<file path="config.mk">
export PLATFORM = asap7
export DESIGN_NAME = osc_tick_gen
export DESIGN_NICKNAME = d
export VERILOG_FILES = /design/src/rtl/osc_tick_gen.sv
export SDC_FILE = /design/constraint.sdc
export NUM_CORES = 1
export LEC_CHECK = 0
export BUFFER_PORTS_ARGS = -buffer_cell BUFx2_ASAP7_75t_R
export CAP_MARGIN = 40
export CORE_AREA = 1.2 1.2 25.8 26
export CORNER = TC
export CTS_CLUSTER_DIAMETER = 25
export DETAILED_ROUTE_END_ITERATION = 6
export DIE_AREA = 0 0 27 27.2
export GPL_TIMING_DRIVEN = 0
export RECOVER_POWER = 100
export SETUP_SLACK_MARGIN = 40.0
export SLEW_MARGIN = 10
export SYNTH_ARGS = -nofsm -noshare
export SYNTH_HDL_FRONTEND = slang
export SYNTH_SLANG_ARGS = --single-unit
</file>
<file path="constraint.sdc">
# times in ps, capacitances in fF
create_clock -name CLK -period 860 [get_ports CLK]
set_clock_uncertainty 5 [all_clocks]
set_input_delay 172 -clock CLK [delete_from_list [all_inputs] [get_ports CLK]]
set_output_delay 172 -clock CLK [all_outputs]
set_load 2 [all_outputs]
</file>
<file path="src/rtl/osc_tick_gen.sv">
// Multi-channel tick-strobe generator: per-channel down counters with runtime divide ratio and periodic/one-shot modes.
// All outputs are registered. CFG_READY drops for one cycle after each accepted write, so writes are accepted at most every other cycle.
module osc_tick_gen #(
  parameter int NUM_CH      = 4,
  parameter int DIV_W       = 16,
  parameter int DEFAULT_DIV = 1000,
  localparam int CH_W       = (NUM_CH > 1) ? $clog2(NUM_CH) : 1
) (
  input  logic              CLK,
  input  logic              RESETN,
  input  logic              CFG_WE,
  input  logic [CH_W-1:0]   CFG_CH,
  input  logic [DIV_W-1:0]  CFG_DIV,
  input  logic              CFG_MODE,
  output logic              CFG_READY,
  output logic              CFG_ERR,
  input  logic [NUM_CH-1:0] CH_EN,
  input  logic              SYNC_RESTART,
  output logic [NUM_CH-1:0] TICK,
  output logic [NUM_CH-1:0] DONE
);

  typedef enum logic [1:0] {S_IDLE, S_RUN, S_FIRED} state_e;

  localparam logic [DIV_W-1:0] DEF_DIV = DIV_W'(DEFAULT_DIV);
  localparam logic [DIV_W-1:0] RST_CNT = (DEFAULT_DIV > 1) ? DIV_W'(DEFAULT_DIV - 1) : '0;
  localparam logic [CH_W:0]    CH_LIM  = (CH_W+1)'(NUM_CH);

  state_e           state_q [NUM_CH];
  state_e           state_d [NUM_CH];
  logic [DIV_W-1:0] cnt_q   [NUM_CH];
  logic [DIV_W-1:0] cnt_d   [NUM_CH];
  logic [DIV_W-1:0] div_q   [NUM_CH];
  logic [DIV_W-1:0] div_d   [NUM_CH];
  logic [DIV_W-1:0] pdiv_q  [NUM_CH];
  logic [DIV_W-1:0] pdiv_d  [NUM_CH];
  logic [NUM_CH-1:0] mode_q, mode_d, pmode_q, pmode_d, pend_q, pend_d;
  logic [NUM_CH-1:0] tick_q, tick_d, done_q, done_d, apply_s;
  logic              cfg_rdy_q, cfg_rdy_d, cfg_err_q, cfg_err_d;
  logic              wr_ok, wr_hit;

  // A divide value of 0 behaves as 1, so the reload value is max(div,1)-1.
  function automatic logic [DIV_W-1:0] reload_of(input logic [DIV_W-1:0] d);
    return (d == '0) ? '0 : d - DIV_W'(1);
  endfunction

  assign wr_ok  = CFG_WE && cfg_rdy_q;
  assign wr_hit = wr_ok && ({1'b0, CFG_CH} < CH_LIM);

  always_ff @(posedge CLK) begin
    if (!RESETN) begin
      cfg_rdy_q <= 1'b1;
      cfg_err_q <= 1'b0;
      tick_q    <= '0;
      done_q    <= '0;
      mode_q    <= '0;
      pmode_q   <= '0;
      pend_q    <= '0;
      for (int i = 0; i < NUM_CH; i++) begin
        state_q[i] <= S_IDLE;
        cnt_q[i]   <= RST_CNT;
        div_q[i]   <= DEF_DIV;
        pdiv_q[i]  <= '0;
      end
    end else begin
      cfg_rdy_q <= cfg_rdy_d;
      cfg_err_q <= cfg_err_d;
      tick_q    <= tick_d;
      done_q    <= done_d;
      mode_q    <= mode_d;
      pmode_q   <= pmode_d;
      pend_q    <= pend_d;
      state_q   <= state_d;
      cnt_q     <= cnt_d;
      div_q     <= div_d;
      pdiv_q    <= pdiv_d;
    end
  end

  // Priority: disable > sync restart > terminal count.
  always_comb begin
    for (int i = 0; i < NUM_CH; i++) begin
      state_d[i] = state_q[i];
      if (!CH_EN[i]) begin
        state_d[i] = S_IDLE;
      end else if (SYNC_RESTART) begin
        state_d[i] = S_RUN;
      end else if (state_q[i] != S_FIRED) begin
        state_d[i] = (cnt_q[i] == '0 && mode_q[i]) ? S_FIRED : S_RUN;
      end
    end
  end

  always_comb begin
    cfg_rdy_d = !wr_ok;
    cfg_err_d = wr_ok && !wr_hit;
    tick_d    = '0;
    done_d    = done_q;
    mode_d    = mode_q;
    pmode_d   = pmode_q;
    pend_d    = pend_q;
    apply_s   = '0;
    for (int i = 0; i < NUM_CH; i++) begin
      cnt_d[i]  = cnt_q[i];
      div_d[i]  = div_q[i];
      pdiv_d[i] = pdiv_q[i];
      if (!CH_EN[i] || SYNC_RESTART) begin
        apply_s[i] = 1'b1;
        done_d[i]  = 1'b0;
      end else if (state_q[i] != S_FIRED) begin
        if (cnt_q[i] == '0) begin
          tick_d[i]  = 1'b1;
          apply_s[i] = 1'b1;
          if (mode_q[i]) done_d[i] = 1'b1;
        end else begin
          cnt_d[i] = cnt_q[i] - DIV_W'(1);
        end
      end
      // Pending config only lands at a reload, so a running period is never stretched or cut.
      if (apply_s[i]) begin
        if (pend_q[i]) begin
          div_d[i]  = pdiv_q[i];
          mode_d[i] = pmode_q[i];
          pend_d[i] = 1'b0;
        end
        cnt_d[i] = reload_of(pend_q[i] ? pdiv_q[i] : div_q[i]);
      end
      if (wr_hit && CFG_CH == CH_W'(i)) begin
        pend_d[i]  = 1'b1;
        pdiv_d[i]  = CFG_DIV;
        pmode_d[i] = CFG_MODE;
      end
    end
  end

  assign TICK      = tick_q;
  assign DONE      = done_q;
  assign CFG_READY = cfg_rdy_q;
  assign CFG_ERR   = cfg_err_q;

endmodule

</file>
<file path="asap7_excerpts/config.mk">
# From asap7/config.mk (excerpt)
# A value set with ?= is a default, which the design's own settings replace.
export DONT_USE_CELLS          = *x1p*_ASAP7* *xp*_ASAP7*
export DONT_USE_CELLS          += SDF* ICG*
export IO_PLACER_H             ?= M4
export IO_PLACER_V             ?= M5
export PLACE_DENSITY ?= 0.60
export MIN_ROUTING_LAYER       ?= M2
export MIN_CLK_ROUTING_LAYER   ?= M4
export MAX_ROUTING_LAYER       ?= M7
</file>
<file path="asap7_excerpts/tech.lef">
# From asap7/lef/asap7_tech_1x_201209.lef (excerpt)
LAYER M1
  TYPE ROUTING ;
  DIRECTION VERTICAL ;
  PITCH 0.036 ;
  WIDTH 0.018 ;
END M1
LAYER M2
  TYPE ROUTING ;
  DIRECTION HORIZONTAL ;
  WIDTH 0.018 ;
  PITCH 0.045 0.036 ;
END M2
LAYER M3
  TYPE ROUTING ;
  DIRECTION VERTICAL ;
  PITCH 0.036 ;
  WIDTH 0.018 ;
END M3
LAYER M4
  TYPE ROUTING ;
  DIRECTION HORIZONTAL ;
  PITCH 0.048 ;
  WIDTH 0.024 ;
END M4
LAYER M5
  TYPE ROUTING ;
  DIRECTION VERTICAL ;
  PITCH 0.048 ;
  WIDTH 0.024 ;
END M5
LAYER M6
  TYPE ROUTING ;
  DIRECTION HORIZONTAL ;
  PITCH 0.064 ;
  WIDTH 0.032 ;
END M6
LAYER M7
  TYPE ROUTING ;
  DIRECTION VERTICAL ;
  PITCH 0.064 ;
  WIDTH 0.032 ;
  TYPE ROUTING ;
  DIRECTION VERTICAL ;
END M7
# From asap7/lef/asap7sc7p5t_28_R_1x_220121a.lef (excerpt)
SITE asap7sc7p5t
  CLASS CORE ;
  SIZE 0.054 BY 0.270 ;
END asap7sc7p5t
</file>
<file path="asap7_excerpts/setRC.tcl">
# From asap7/setRC.tcl (excerpt)
# kohm/um and fF/um, for estimates until the routed wires are extracted.
set_layer_rc -layer M2 -resistance 4.62311E-02 -capacitance 1.84542E-01
set_layer_rc -layer M3 -resistance 3.63251E-02 -capacitance 1.53955E-01
set_layer_rc -layer M4 -resistance 2.03083E-02 -capacitance 1.89434E-01
set_layer_rc -layer M5 -resistance 1.93005E-02 -capacitance 1.71593E-01
set_layer_rc -layer M6 -resistance 1.18619E-02 -capacitance 1.76146E-01
set_layer_rc -layer M7 -resistance 1.25311E-02 -capacitance 1.47030E-01
set_wire_rc -signal -resistance 3.23151E-02 -capacitance 1.73323E-01
set_wire_rc -clock -resistance 5.13971E-02 -capacitance 1.44549E-01
</file>
<file path="asap7_excerpts/cells.lib">
/* An excerpt, not the whole library; the values are those that the flow read. Cells: for some kinds
   of gate, the type with the most total area after synthesis of the first run. It also covers part
   of the worst setup path after layout of the first run. Some of that path's arcs have their delay
   table, with only the index points near the path's slews and loads. Further tables are examples,
   with their first few index points only. All files have the units and conditions of the first.
   Other cells, attributes and tables are omitted. */
/* asap7/lib/NLDM/asap7sc7p5t_INVBUF_RVT_TT_nldm_220122.lib.gz */
library (asap7sc7p5t_INVBUF_RVT_TT_nldm_211120) {
  delay_model : table_lookup;
  capacitive_load_unit (1,ff);
  leakage_power_unit : "1pW";
  time_unit : "1ps";
  voltage_unit : "1V";
  nom_temperature : 25;
  nom_voltage : 0.7;
  operating_conditions (PVT_0P7V_25C) {
    process : 1;
    temperature : 25;
    voltage : 0.7;
  }
  lu_table_template (delay_template_7x7_x1) {
    variable_1 : input_net_transition;
    variable_2 : total_output_net_capacitance;
  }
  cell (BUFx2_ASAP7_75t_R) {
    area : 0.0729;
    pin (Y) {
      direction : output;
      function : "A";
      max_capacitance : 92.16;
      timing () {
        related_pin : "A";
        timing_sense : positive_unate;
        timing_type : combinational;
        cell_fall (delay_template_7x7_x1) {
          index_1 ("20, 40");
          index_2 ("5.76, 11.52, 23.04");
          values ( \
            "32.0155, 41.7962, 60.6564", \
            "38.7057, 48.4234, 67.1997" \
          );
        }
      }
    }
    pin (A) {
      direction : input;
      capacitance : 0.534279;
    }
  }
  cell (INVx1_ASAP7_75t_R) {
    area : 0.04374;
    pin (Y) {
      direction : output;
      function : "!A";
      max_capacitance : 46.08;
      timing () {
        related_pin : "A";
        timing_sense : negative_unate;
        timing_type : combinational;
        cell_fall (delay_template_7x7_x1) {
          index_1 ("20, 40, 80");
          index_2 ("5.76, 11.52, 23.04");
          values ( \
            "27.697, 46.399, 83.5346", \
            "35.049, 53.655, 90.7296", \
            "47.1425, 68.0362, 105.158" \
          );
        }
      }
    }
    pin (A) {
      direction : input;
      capacitance : 0.619928;
    }
  }
}
/* asap7/lib/NLDM/asap7sc7p5t_OA_RVT_TT_nldm_211120.lib.gz */
library (asap7sc7p5t_OA_RVT_TT_nldm_211120) {
  power_lut_template (power_template_7x7_x1) {
    variable_1 : input_transition_time;
    variable_2 : total_output_net_capacitance;
  }
  cell (OA211x2_ASAP7_75t_R) {
    area : 0.11664;
    leakage_power () {
      value : 158.446;
    }
    pin (Y) {
      direction : output;
      function : "(A1 * B * C) + (A2 * B * C)";
      max_capacitance : 92.16;
      internal_power () {
        related_pin : "C";
        when : "(!A1 * A2 * B)";
        rise_power (power_template_7x7_x1) {
          index_1 ("5, 10");
          index_2 ("1.44, 2.88, 5.76");
          values ( \
            "0.182451, 0.188444, 0.196101", \
            "0.18054, 0.186668, 0.194851" \
          );
        }
      }
    }
    pin (A1) {
      direction : input;
      capacitance : 0.488092;
    }
    pin (A2) {
      direction : input;
      capacitance : 0.516908;
    }
    pin (B) {
      direction : input;
      capacitance : 0.393812;
    }
    pin (C) {
      direction : input;
      capacitance : 0.404454;
    }
  }
}
/* asap7/lib/NLDM/asap7sc7p5t_SEQ_RVT_TT_nldm_220123.lib */
library (asap7sc7p5t_SEQ_RVT_TT_nldm_220123) {
  power_lut_template (passive_power_template_7x1) {
    variable_1 : input_transition_time;
  }
  cell (DFFHQNx1_ASAP7_75t_R) {
    area : 0.2916;
    leakage_power () {
      value : 229.737;
    }
    pin (QN) {
      direction : output;
      function : "IQN";
      max_capacitance : 46.08;
    }
    pin (CLK) {
      direction : input;
      capacitance : 0.474736;
      internal_power () {
        when : "(!D * !QN)";
        fall_power (passive_power_template_7x1) {
          index_1 ("5, 10, 20");
          values ( \
            "0.573837, 0.570405, 0.564506" \
          );
        }
      }
    }
    pin (D) {
      direction : input;
      capacitance : 0.558822;
    }
    ff (IQN,IQNN) {
      clocked_on : "CLK";
      next_state : "!D";
    }
  }
}
/* asap7/lib/NLDM/asap7sc7p5t_SIMPLE_RVT_TT_nldm_211120.lib.gz */
library (asap7sc7p5t_SIMPLE_RVT_TT_nldm_211120) {
  lu_table_template (delay_template_7x7_x1) {
    variable_1 : input_net_transition;
    variable_2 : total_output_net_capacitance;
  }
  cell (NAND2x1_ASAP7_75t_R) {
    area : 0.08748;
    leakage_power () {
      value : 91.2355;
    }
    pin (Y) {
      direction : output;
      function : "(!A) + (!B)";
      max_capacitance : 46.08;
      timing () {
        related_pin : "A";
        timing_sense : negative_unate;
        timing_type : combinational;
        cell_rise (delay_template_7x7_x1) {
          index_1 ("80, 160, 320");
          index_2 ("5.76, 11.52");
          values ( \
            "58.3469, 81.6269", \
            "80.4883, 110.823", \
            "111.54, 153.242" \
          );
        }
      }
    }
    pin (A) {
      direction : input;
      capacitance : 0.990183;
    }
    pin (B) {
      direction : input;
      capacitance : 0.990331;
    }
  }
  cell (OR4x1_ASAP7_75t_R) {
    area : 0.10206;
    pin (Y) {
      direction : output;
      function : "(A) + (B) + (C) + (D)";
      max_capacitance : 46.08;
      timing () {
        related_pin : "B";
        timing_sense : positive_unate;
        timing_type : combinational;
        cell_fall (delay_template_7x7_x1) {
          index_1 ("5, 10, 20");
          index_2 ("0.72, 1.44");
          values ( \
            "34.338, 38.4063", \
            "35.3552, 39.434", \
            "37.5363, 41.6042" \
          );
        }
      }
    }
    pin (A) {
      direction : input;
      capacitance : 0.596175;
    }
    pin (B) {
      direction : input;
      capacitance : 0.551855;
    }
    pin (C) {
      direction : input;
      capacitance : 0.547777;
    }
    pin (D) {
      direction : input;
      capacitance : 0.567232;
    }
  }
}
</file>
# Word level (Yosys, flattened, before mapping)
# Index checks and enable logic that the tools add are counted.
[op_classes] n_addsub=8 eq_ne=15 muxes=56 bitwise_logic=5 reduce_logical=63
[ops] cell="$mux 16" n=24
[ops] cell="$logic_not 16->1" n=8
[ops] cell="$sub 16x1->16 const B" n=8
[ops] cell="$mux 1" n=28
[ops] cell="$ne 2x2->1 const B" n=12
[ops] cell="$reduce_and 3->1" n=8
[ops] cell="$reduce_bool 2->1" n=12
[ops] cell="$reduce_and 2->1" n=8
[ops] cell="$reduce_or 3->1" n=4
[ops] cell="$logic_and 1x1->1" n=9
[ops] cell="$mux 2" n=4
[ops] cell="$reduce_or 2->1" n=4
[ops] cell="$logic_not 1->1" n=5
[ops] cell="$not 1->1" n=5
[ops] cell="$eq 2x2->1 const B" n=2
[ops] cell="$logic_or 1x1->1" n=4
[ops] cell="$eq 2x1->1 const B" n=1
[ops] cell="$logic_not 2->1" n=1
[word_totals] regBits=221 in_bits=27 out_inout_bits=10 wordCells=188

# Longest topological paths before layout
# Gate-level depths: netlist of the first run.
[depth] depth_word=6 depth_mapped=10 mapped_depth_nobuf=7

# Worst setup path after synthesis of the first run
# No wires, ideal clock.
[synth_path] path_kind="input-to-reg" from="in SYNC_RESTART" to="reg div_q[56] (netlist bit)" setup_ps=21.3 arrival_time_ps=398.3 required_time_ps=833.7 path_slack_ps=435.4 stages=9 path_buffers=3 cell_sequence="BUFx2 > INVx1 > NAND2x1 > AOI21x1 > BUFx2 > BUFx2 > OA21x2 > AO21x1 > NAND2x1"
[synth_between] elab_chain_len=2
[synth_rtl] item="start: declaration" line="18" source="input logic SYNC_RESTART,"
[synth_rtl] item="$logic_or 1x1->1" line="107" source="if (!CH_EN[i] || SYNC_RESTART) begin"
[synth_rtl] item="$mux 1" line="107"
[synth_rtl] item="end signal: assignment" line="75" source="div_q <= div_d;"
[synth_rtl] item="end: declaration" line="33" source="logic [DIV_W-1:0] div_q [NUM_CH];"
# Every way passes these cells.
# A chain may end at the register's enable or synchronous reset.

# Final worst setup path of the first run
[layout_path] from="in SYNC_RESTART" to="reg cnt_q[22] (netlist bit)"
[layout_between] elab_chain_len=4 word_cells_on_any_way=7 cone_classes="eq/ne: 2; mux: 2; reduce/logical: 3"
[layout_rtl] item="$logic_or 1x1->1 *" line="107"
[layout_rtl] item="$mux 1" line="107"
[layout_rtl] item="$ne 2x2->1 (no source line) / $reduce_bool 2->1 (equally long branches)"
[layout_rtl] item="$reduce_and 3->1 (no source line)"
[layout_rtl] item="end signal: assignment" line="74" source="cnt_q <= cnt_d;"
[layout_rtl] item="end: declaration" line="31" source="logic [DIV_W-1:0] cnt_q [NUM_CH];"
# Mark *: on every way between the ends. The rest lies on a longest branch, timed or not.

# The excerpt's cells in the synthesized netlist of the first run
[synth_cells_by_type] cell="DFFHQNx1" n=221 total_area_um2=64.444
[synth_cells_by_type] cell="OA211x2" n=115 total_area_um2=13.414
[synth_cells_by_type] cell="NAND2x1" n=134 total_area_um2=11.722
[synth_cells_by_type] cell="BUFx2" n=73 total_area_um2=5.322
[synth_cells_by_type] cell="INVx1" n=70 total_area_um2=3.062
[synth_cells_by_type] cell="OR4x1" n=5 total_area_um2=0.510
[synth_cells_by_type] cell="other types (33)" n=768 total_area_um2=81.225
[synth_cells_by_type] cell="total" n=1386 total_area_um2=179.698

# Cell delays on the worst setup path of the routed design of the first run
# Extracted parasitics: loads include the wires, and delays are computed at the effective capacitance, not at the whole load.
[layout_path_start] path_kind="input-to-reg" port_arrival_ps=172.0
[layout_path_arcs] cell="BUFx2" pins="A -> Y" edge_in_out="rise -> rise" input_wire_delay_ps=0.0 in_slew_ps=0.1 load_fF=12.08 cell_delay_ps=33.3
[layout_path_arcs] cell="INVx1" pins="A -> Y" edge_in_out="rise -> fall" input_wire_delay_ps=8.2 in_slew_ps=66.4 load_fF=9.38 cell_delay_ps=54.0
[layout_path_arcs] cell="NAND2x1" pins="A -> Y" edge_in_out="fall -> rise" input_wire_delay_ps=4.4 in_slew_ps=80.2 load_fF=7.53 cell_delay_ps=65.1
[layout_path_arcs] cell="AOI21x1" pins="B -> Y" edge_in_out="rise -> fall" input_wire_delay_ps=1.0 in_slew_ps=84.9 load_fF=2.39 cell_delay_ps=29.0
[layout_path_arcs] cell="BUFx2" pins="A -> Y" edge_in_out="fall -> fall" input_wire_delay_ps=0.2 in_slew_ps=33.5 load_fF=7.69 cell_delay_ps=39.4
[layout_path_arcs] cell="BUFx2" pins="A -> Y" edge_in_out="fall -> fall" input_wire_delay_ps=1.0 in_slew_ps=32.3 load_fF=11.23 cell_delay_ps=44.4
[layout_path_arcs] cell="AND3x1" pins="A -> Y" edge_in_out="fall -> fall" input_wire_delay_ps=1.1 in_slew_ps=45.3 load_fF=0.66 cell_delay_ps=24.1
[layout_path_arcs] cell="OR4x1" pins="B -> Y" edge_in_out="fall -> fall" input_wire_delay_ps=0.1 in_slew_ps=8.8 load_fF=0.59 cell_delay_ps=34.4
[layout_path_end] arrival_time_ps=511.7 required_time_ps=930.1 path_slack_ps=418.3

==> impl_metrics.json, run 1 <==
{
  "synthesis.area_um2": 180,
  "critPathLaunch": "SYNC_RESTART",
  "stdcell_area_um2": 192,
  "ys_top_cells_by_area": "DFFHQNx1 36%, OA211x2 7.5%, NAND2x1 6.5%",
  "synthCells": 1386,
  "grt_pass1_vias": 11582,
  "period_share": 0.514,
  "ys.warnings.count": 1,
  "num_antenna_cells": 0,
  "start_util": 0.298,
  "place_ws_ps": 344,
  "root_buffer": "BUFx8",
  "grt_pass1_wl_um": 6510,
  "finalSetupViolations": 0,
  "p_seq_frac": 0.491,
  "cts_tree": "done",
  "cp.arrival_ps": 512,
  "cp.required_ps": 930,
  "cts.clk_slew.worst_paths_ps": 16,
  "crit_path_max_fanout": 10,
  "synth-compound-area-share": 0.258,
  "seq_area_um2": 64.4,
  "r2r_slack_ps": 422,
  "yosys.area.top_type": "DFFHQNx1",
  "htree_levels": 1,
  "die_x_um": 27,
  "synth_fa_ha_area_frac": 0,
  "synth_nets": 1413,
  "dieArea_um2": 734,
  "slew_violations": 0,
  "reg2reg_depth": 8,
  "relSlewSlack": 0.701,
  "dp.final_hpwl_um": 3130,
  "cts_setup_buffers": 0,
  "postSynthAreaPerCell_um2": 0.130,
  "r2r_end": "div_q[39]",
  "track_usage": 0.0692,
  "rsz0062_at_grt": "false",
  "first_pass_iters": 4,
  "m2_length_um": 1820,
  "grt_max_degree": 22,
  "worstSetupPathType": "input pin to flip-flop",
  "yosys.area.top_type_share": 0.359,
  "routabilityCongestion": 0.556,
  "cts_buffer_depth": 3,
  "core_um2": 602,
  "min_period_ps": 442,
  "hold_class": "flip-flop to flip-flop",
  "startpoint_type": "input pin",
  "clk_latency_ps": 82,
  "routed_via_density": 7.83,
  "internal-power_mw": 0.512,
  "synth_xor_area_frac": 0.0634,
  "ant_nets": 0,
  "outcome": "completed",
  "nFillCells": 2692,
  "swShare": 0.262,
  "wirelength_um": 4310,
  "postCtsHoldBufs": 0,
  "cts_buffers": 15,
  "vdd_ir_drop_max_v": 0.00136,
  "max_freq_mhz": 2260,
  "die_h_um": 27.2,
  "drc": 0,
  "pin_count": 37,
  "maxCapViolations": 0,
  "portBuffers": 34,
  "post_drt_wl_per_cell_um": 2.65,
  "overflow": 0,
  "vias": 12728,
  "final_hold_viol_count": 0,
  "cts_sinks": 221,
  "clock_power_share": 0.347,
  "yosysUniqueCellTypes": 39,
  "post_cts_resized": 0,
  "synth_comb_area_leader": "simple AND/OR/NAND/NOR gates",
  "setup-tns-final_ps": 0,
  "area_growth_pct": 6.70,
  "nets": 1464,
  "routed-wl-m3_um": 2140,
  "ys_seq_area_frac": 0.359,
  "rows": 91,
  "setup_ws_ps": 418,
  "multi_input_area_um2": 103,
  "yosys.area_share.simple": 0.259,
  "drive_gt1_frac": 0.390,
  "synth_seq_cells": 221,
  "p_per_area_nw_per_um2": 3620,
  "crit_path_end_kind": "flip-flop",
  "p_leak_nw": 182,
  "wl_m4_um": 290,
  "drt-initial-drc-count": 338,
  "tightest_slew_ps": 95.8,
  "switchingPower_mw": 0.181,
  "r2r-start": "cnt_q[32]",
  "pwr-share-comb": 0.162,
  "placed_area_um2": 187,
  "cp-endpoint": "cnt_q[22]"
}
==> final cells by class <==
| cell class | instances | area share |
|---|---|---|
| clock inverters | 4 | 0.00167 |
| repair buffers | 34 | 0.0129 |
| multi-input cells | 995 | 0.540 |
| tie cells | 1 | 0.000228 |
| plain buffers | 94 | 0.0371 |
| well taps | 182 | 0.0277 |
| flip-flops and latches | 221 | 0.336 |
| inverters | 75 | 0.0174 |
| clock buffers | 20 | 0.0272 |
==> worst max-delay path: stages <==
cell     delay [ps]
BUFx2            33
INVx1            54
NAND2x1          65
AOI21x1          29
BUFx2            39
BUFx2            44
AND3x1           24
OR4x1            34
==> power by group through the flow <==
stage / logic [mW] / clock network (mW) / registers [mW]
after floorplan: 0.0956 / 0 / 0.349
after global placement: 0.112 / 0 / 0.351
after detailed placement: 0.113 / 0 / 0.351
after CTS: 0.113 / 0.243 / 0.342
after global routing: 0.117 / 0.251 / 0.342
final: 0.112 / 0.241 / 0.341
==> synthesized netlist by cell type (all sizes together) <==
master,instances
NAND2,134
AO22,6
AOI221,3
OR2,38
NOR2,65
OR4,5
TIELO,1
OR3,17
AOI21,31
NAND3,2
AND4,36
BUF,94
AO21,129
XOR2,3
AND5,11
AND3,73
OA211,115
XNOR2,68
INV,75
AO221,31
AND2,123
OAI22,1
OAI21,29
AO32,17
AOI211,4
AO31,1
DFFHQN,221
AOI22,4
OA21,49
==> how the worst min path moves through the flow <==
stage | startpoint | to | slack [ps] | cells past startpoint
after floorplan | cnt_q[58] | cnt_q[58] | 54 | 1
after global placement | cnt_q[58] | cnt_q[58] | 57 | 1
after detailed placement | cnt_q[58] | cnt_q[58] | 57 | 1
after CTS | cnt_q[58] | cnt_q[58] | 57 | 1
after global routing | cnt_q[17] | cnt_q[17] | 60 | 1
final | cnt_q[58] | cnt_q[58] | 58 | 1
==> state kept, by name, summed over array words and instances (netlist names), 4 cells and up <==
signal   cells
cnt_q       64
div_q       64
pdiv_q      64
state_q      8
DONE         4
TICK         4
mode_q       4
pend_q       4
pmode_q      4
==> per-layer routing <==
layer | up-vias | GRT usage | share of wire
M3 | 557 | 0.147 | 0.50
M5 | 0 | 0.00814 | 0.016
M2 | 7158 | 0.167 | 0.42
M7 | - | 0 | 0
M4 | 59 | 0.0115 | 0.067
M1 | 4954 | - | -
M6 | 0 | 0 | 0
==> metrics by stage <==
stage | cells | utilization | power (mW) | hold slack [ps]
after floorplan | 1386 | - | 0.444 | 54.2
after global placement | 1602 | 0.311 | 0.463 | 57.4
after detailed placement | 1602 | 0.311 | 0.464 | 56.8
after CTS | 1626 | 0.320 | 0.698 | 57.5
after global routing | 1626 | 0.318 | 0.710 | 60.2
final | 1626 | 0.318 | 0.694 | 57.7
==> kinds of logic after synthesis <==
logic type	after synthesis
AO/OA/AOI/OAI	420
XOR/XNOR	71
buffers and inverters	169
AND/OR/NAND/NOR	504
flip-flops	221
other	1
==> cells in the final DEF, fill, tap and decap left out, drive strengths merged <==
cell type	count
AND2	123
NOR2	65
AO22	6
XOR2	3
AOI21	31
OAI21	29
AND5	11
DFFHQN	221
NAND3	2
OA21	49
OR4	5
AO221	31
TIELO	1
AOI211	4
AO32	17
AOI22	4
BUF	148
AO21	129
AO31	1
AND3	73
INV	79
NAND2	134
OR2	38
AND4	36
OA211	115
OR3	17
OAI22	1
AOI221	3
XNOR2	68
Power figures use the tool's default switching activity.
==> inputs of run 2 (changes only) <==
clock period = 450 ps   (was 860 ps; I/O delays follow)
==> run 2 against run 1 <==
Against the previous run: core utilization about the same; final area is 0.13% higher; critical path depth stayed put; non-clock buffer count stayed put; count of clock-buffer cells in the layout unchanged; worst setup slack lost 380 ps; cell count unchanged; sequential cell count stayed put; largest cell class unchanged; register-to-register slack lost 380 ps; first-iteration DRC count increased by 0.59%; total power grew 91%.
==> impl_metrics.json, run 2 (same netlist as run 1, synthesis figures left out) <==
{
  "outcome": "completed",
  "crit_path_end_kind": "flip-flop",
  "wirelength_um": 4320,
  "rsz0062_at_grt": "false",
  "grt_pass1_wl_um": 6510,
  "instances_no_fill": 1626,
  "seq_area_um2": 64.4,
  "min_from": "CH_EN[3]",
  "final_common_cell": "DFFHQNx1",
  "place_ws_ps": 16.1,
  "postCtsHoldBufs": 0,
  "post_cts_resized": 0,
  "cts_buffer_depth": 3,
  "layout_common_cells": "221 x DFFHQNx1, 134 x NAND2x1, 124 x AO21x1",
  "setup-tns-final_ps": 0,
  "track_usage": 0.0692,
  "setup_ws_ps": 38.5,
  "num_antenna_cells": 0,
  "start_util": 0.298,
  "max_stage_delay_ps": 74,
  "finalSetupViolations": 0,
  "slew_violations": 0,
  "p_leak_nw": 182,
  "top_regs": "cnt_q x64, div_q x64, pdiv_q x64",
  "cts_sinks": 221,
  "min_to": "state_q[1]",
  "worstSetupPathType": "flip-flop to flip-flop",
  "drive_gt1_frac": 0.390,
  "routed_via_density": 7.85,
  "final_hold_viol_count": 0,
  "path_buf_inv": 1,
  "crit_family": "simple AND/OR/NAND/NOR gates",
  "hold_class": "input pin to flip-flop",
  "relSlewSlack": 0.705,
  "max_freq_mhz": 2430,
  "htree_levels": 1,
  "pin_count": 37,
  "tightest_slew_ps": 94.5,
  "min_period_ps": 411,
  "drc": 0,
  "multi_input_area_um2": 104,
  "cts_buffers": 15,
  "portBuffers": 34,
  "crit_path_max_fanout": 9,
  "dp.cells": 1602,
  "dieArea_um2": 734,
  "grt_pass1_vias": 11582,
  "fin_util": 0.319,
  "area_growth_pct": 6.84,
  "path_cells": "AND5x1 -> AND5x2 -> AND4x1 -> OR2x2 -> BUFx2 -> AND2x4 -> NAND2x1 -> OA211x2",
  "core_um2": 602,
  "cts.clk_slew.worst_paths_ps": 15,
  "crit_slowest_cell": "DFFHQNx1",
  "post_drt_wl_per_cell_um": 2.65,
  "routabilityCongestion": 0.556,
  "ant_nets": 0,
  "hold_depth": 2,
  "cp.arrival_ps": 482,
  "die_h_um": 27.2,
  "cts_setup_buffers": 0,
  "overflow": 0,
  "first_pass_iters": 5,
  "cts_tree": "done",
  "vdd_ir_drop_max_v": 0.00259,
  "r2r-start": "cnt_q[32]",
  "drt-initial-drc-count": 340,
  "worst_hold_slack_ps": 23.0,
  "vias": 12761,
  "dp.final_hpwl_um": 3130,
  "r2r_slack_ps": 39,
  "clk_latency_ps": 84,
  "maxCapViolations": 0,
  "nFillCells": 2688,
  "rows": 91,
  "grt_max_degree": 22,
  "p_per_area_nw_per_um2": 6900,
  "die_x_um": 27,
  "root_buffer": "BUFx8",
  "reg2reg_depth": 8,
  "period_share": 0.914,
  "startpoint_type": "flip-flop",
  "r2r_end": "mode_q[1]",
  "nets": 1464,
  "cp.required_ps": 521
}
run 2: worst max-delay path by stage:
stage	startpoint	slack, ps	depth (start not counted)	end
5_1_grt	cnt_q[32]	29	8	mode_q[1]
4_1_cts	cnt_q[32]	63	8	cnt_q[47]
6_report	cnt_q[32]	39	8	mode_q[1]
3_5_place_dp	SYNC_RESTART	16	9	div_q[57]
3_3_place_gp	SYNC_RESTART	13	9	div_q[57]
2_1_floorplan	cnt_q[32]	93	8	cnt_q[47]
run 2: layer usage:
layer  part of all wire  GRT usage  routed length (um)  vias to the layer above
M7                    0          0                   0                        -
M6                    0          0                   0                        0
M5                0.016    0.00814                  68                        0
M4                0.063     0.0115                 272                       54
M3                 0.50      0.147                2140                      531
M2                 0.42      0.167                1830                     7222
M1                    -          -                   -                     4954
run 2: stage by stage:
| step | power, mW | instance area [um2] |
|---|---|---|
| finish | 1.33 | 192 |
| global route | 1.36 | 192 |
| CTS | 1.33 | 193 |
| detailed placement | 0.886 | 187 |
| global placement | 0.884 | 187 |
| floorplan | 0.849 | 180 |
run 2: cell type report:
| cell class | instances | share of cell area |
|---|---|---|
| repair buffers | 34 | 0.0129 |
| inverters | 75 | 0.0174 |
| clock inverters | 4 | 0.00167 |
| multi-input cells | 995 | 0.539 |
| plain buffers | 94 | 0.0378 |
| flip-flops and latches | 221 | 0.336 |
| well taps | 182 | 0.0276 |
| clock buffers | 20 | 0.0272 |
| tie cells | 1 | 0.000228 |
run 2: worst register-to-register path: stages (launching register included):
cell,delay (ps)
DFFHQNx1,74
AND5x1,61
AND5x2,61
AND4x1,57
OR2x2,30
BUFx2,33
AND2x4,36
NAND2x1,13
OA211x2,37
run 2: power by group:
part | switching [mW] | total, mW | internal [mW]
combinational | 0.102 | 0.215 | 0.112
clock | 0.213 | 0.459 | 0.246
sequential | 0.0300 | 0.652 | 0.622
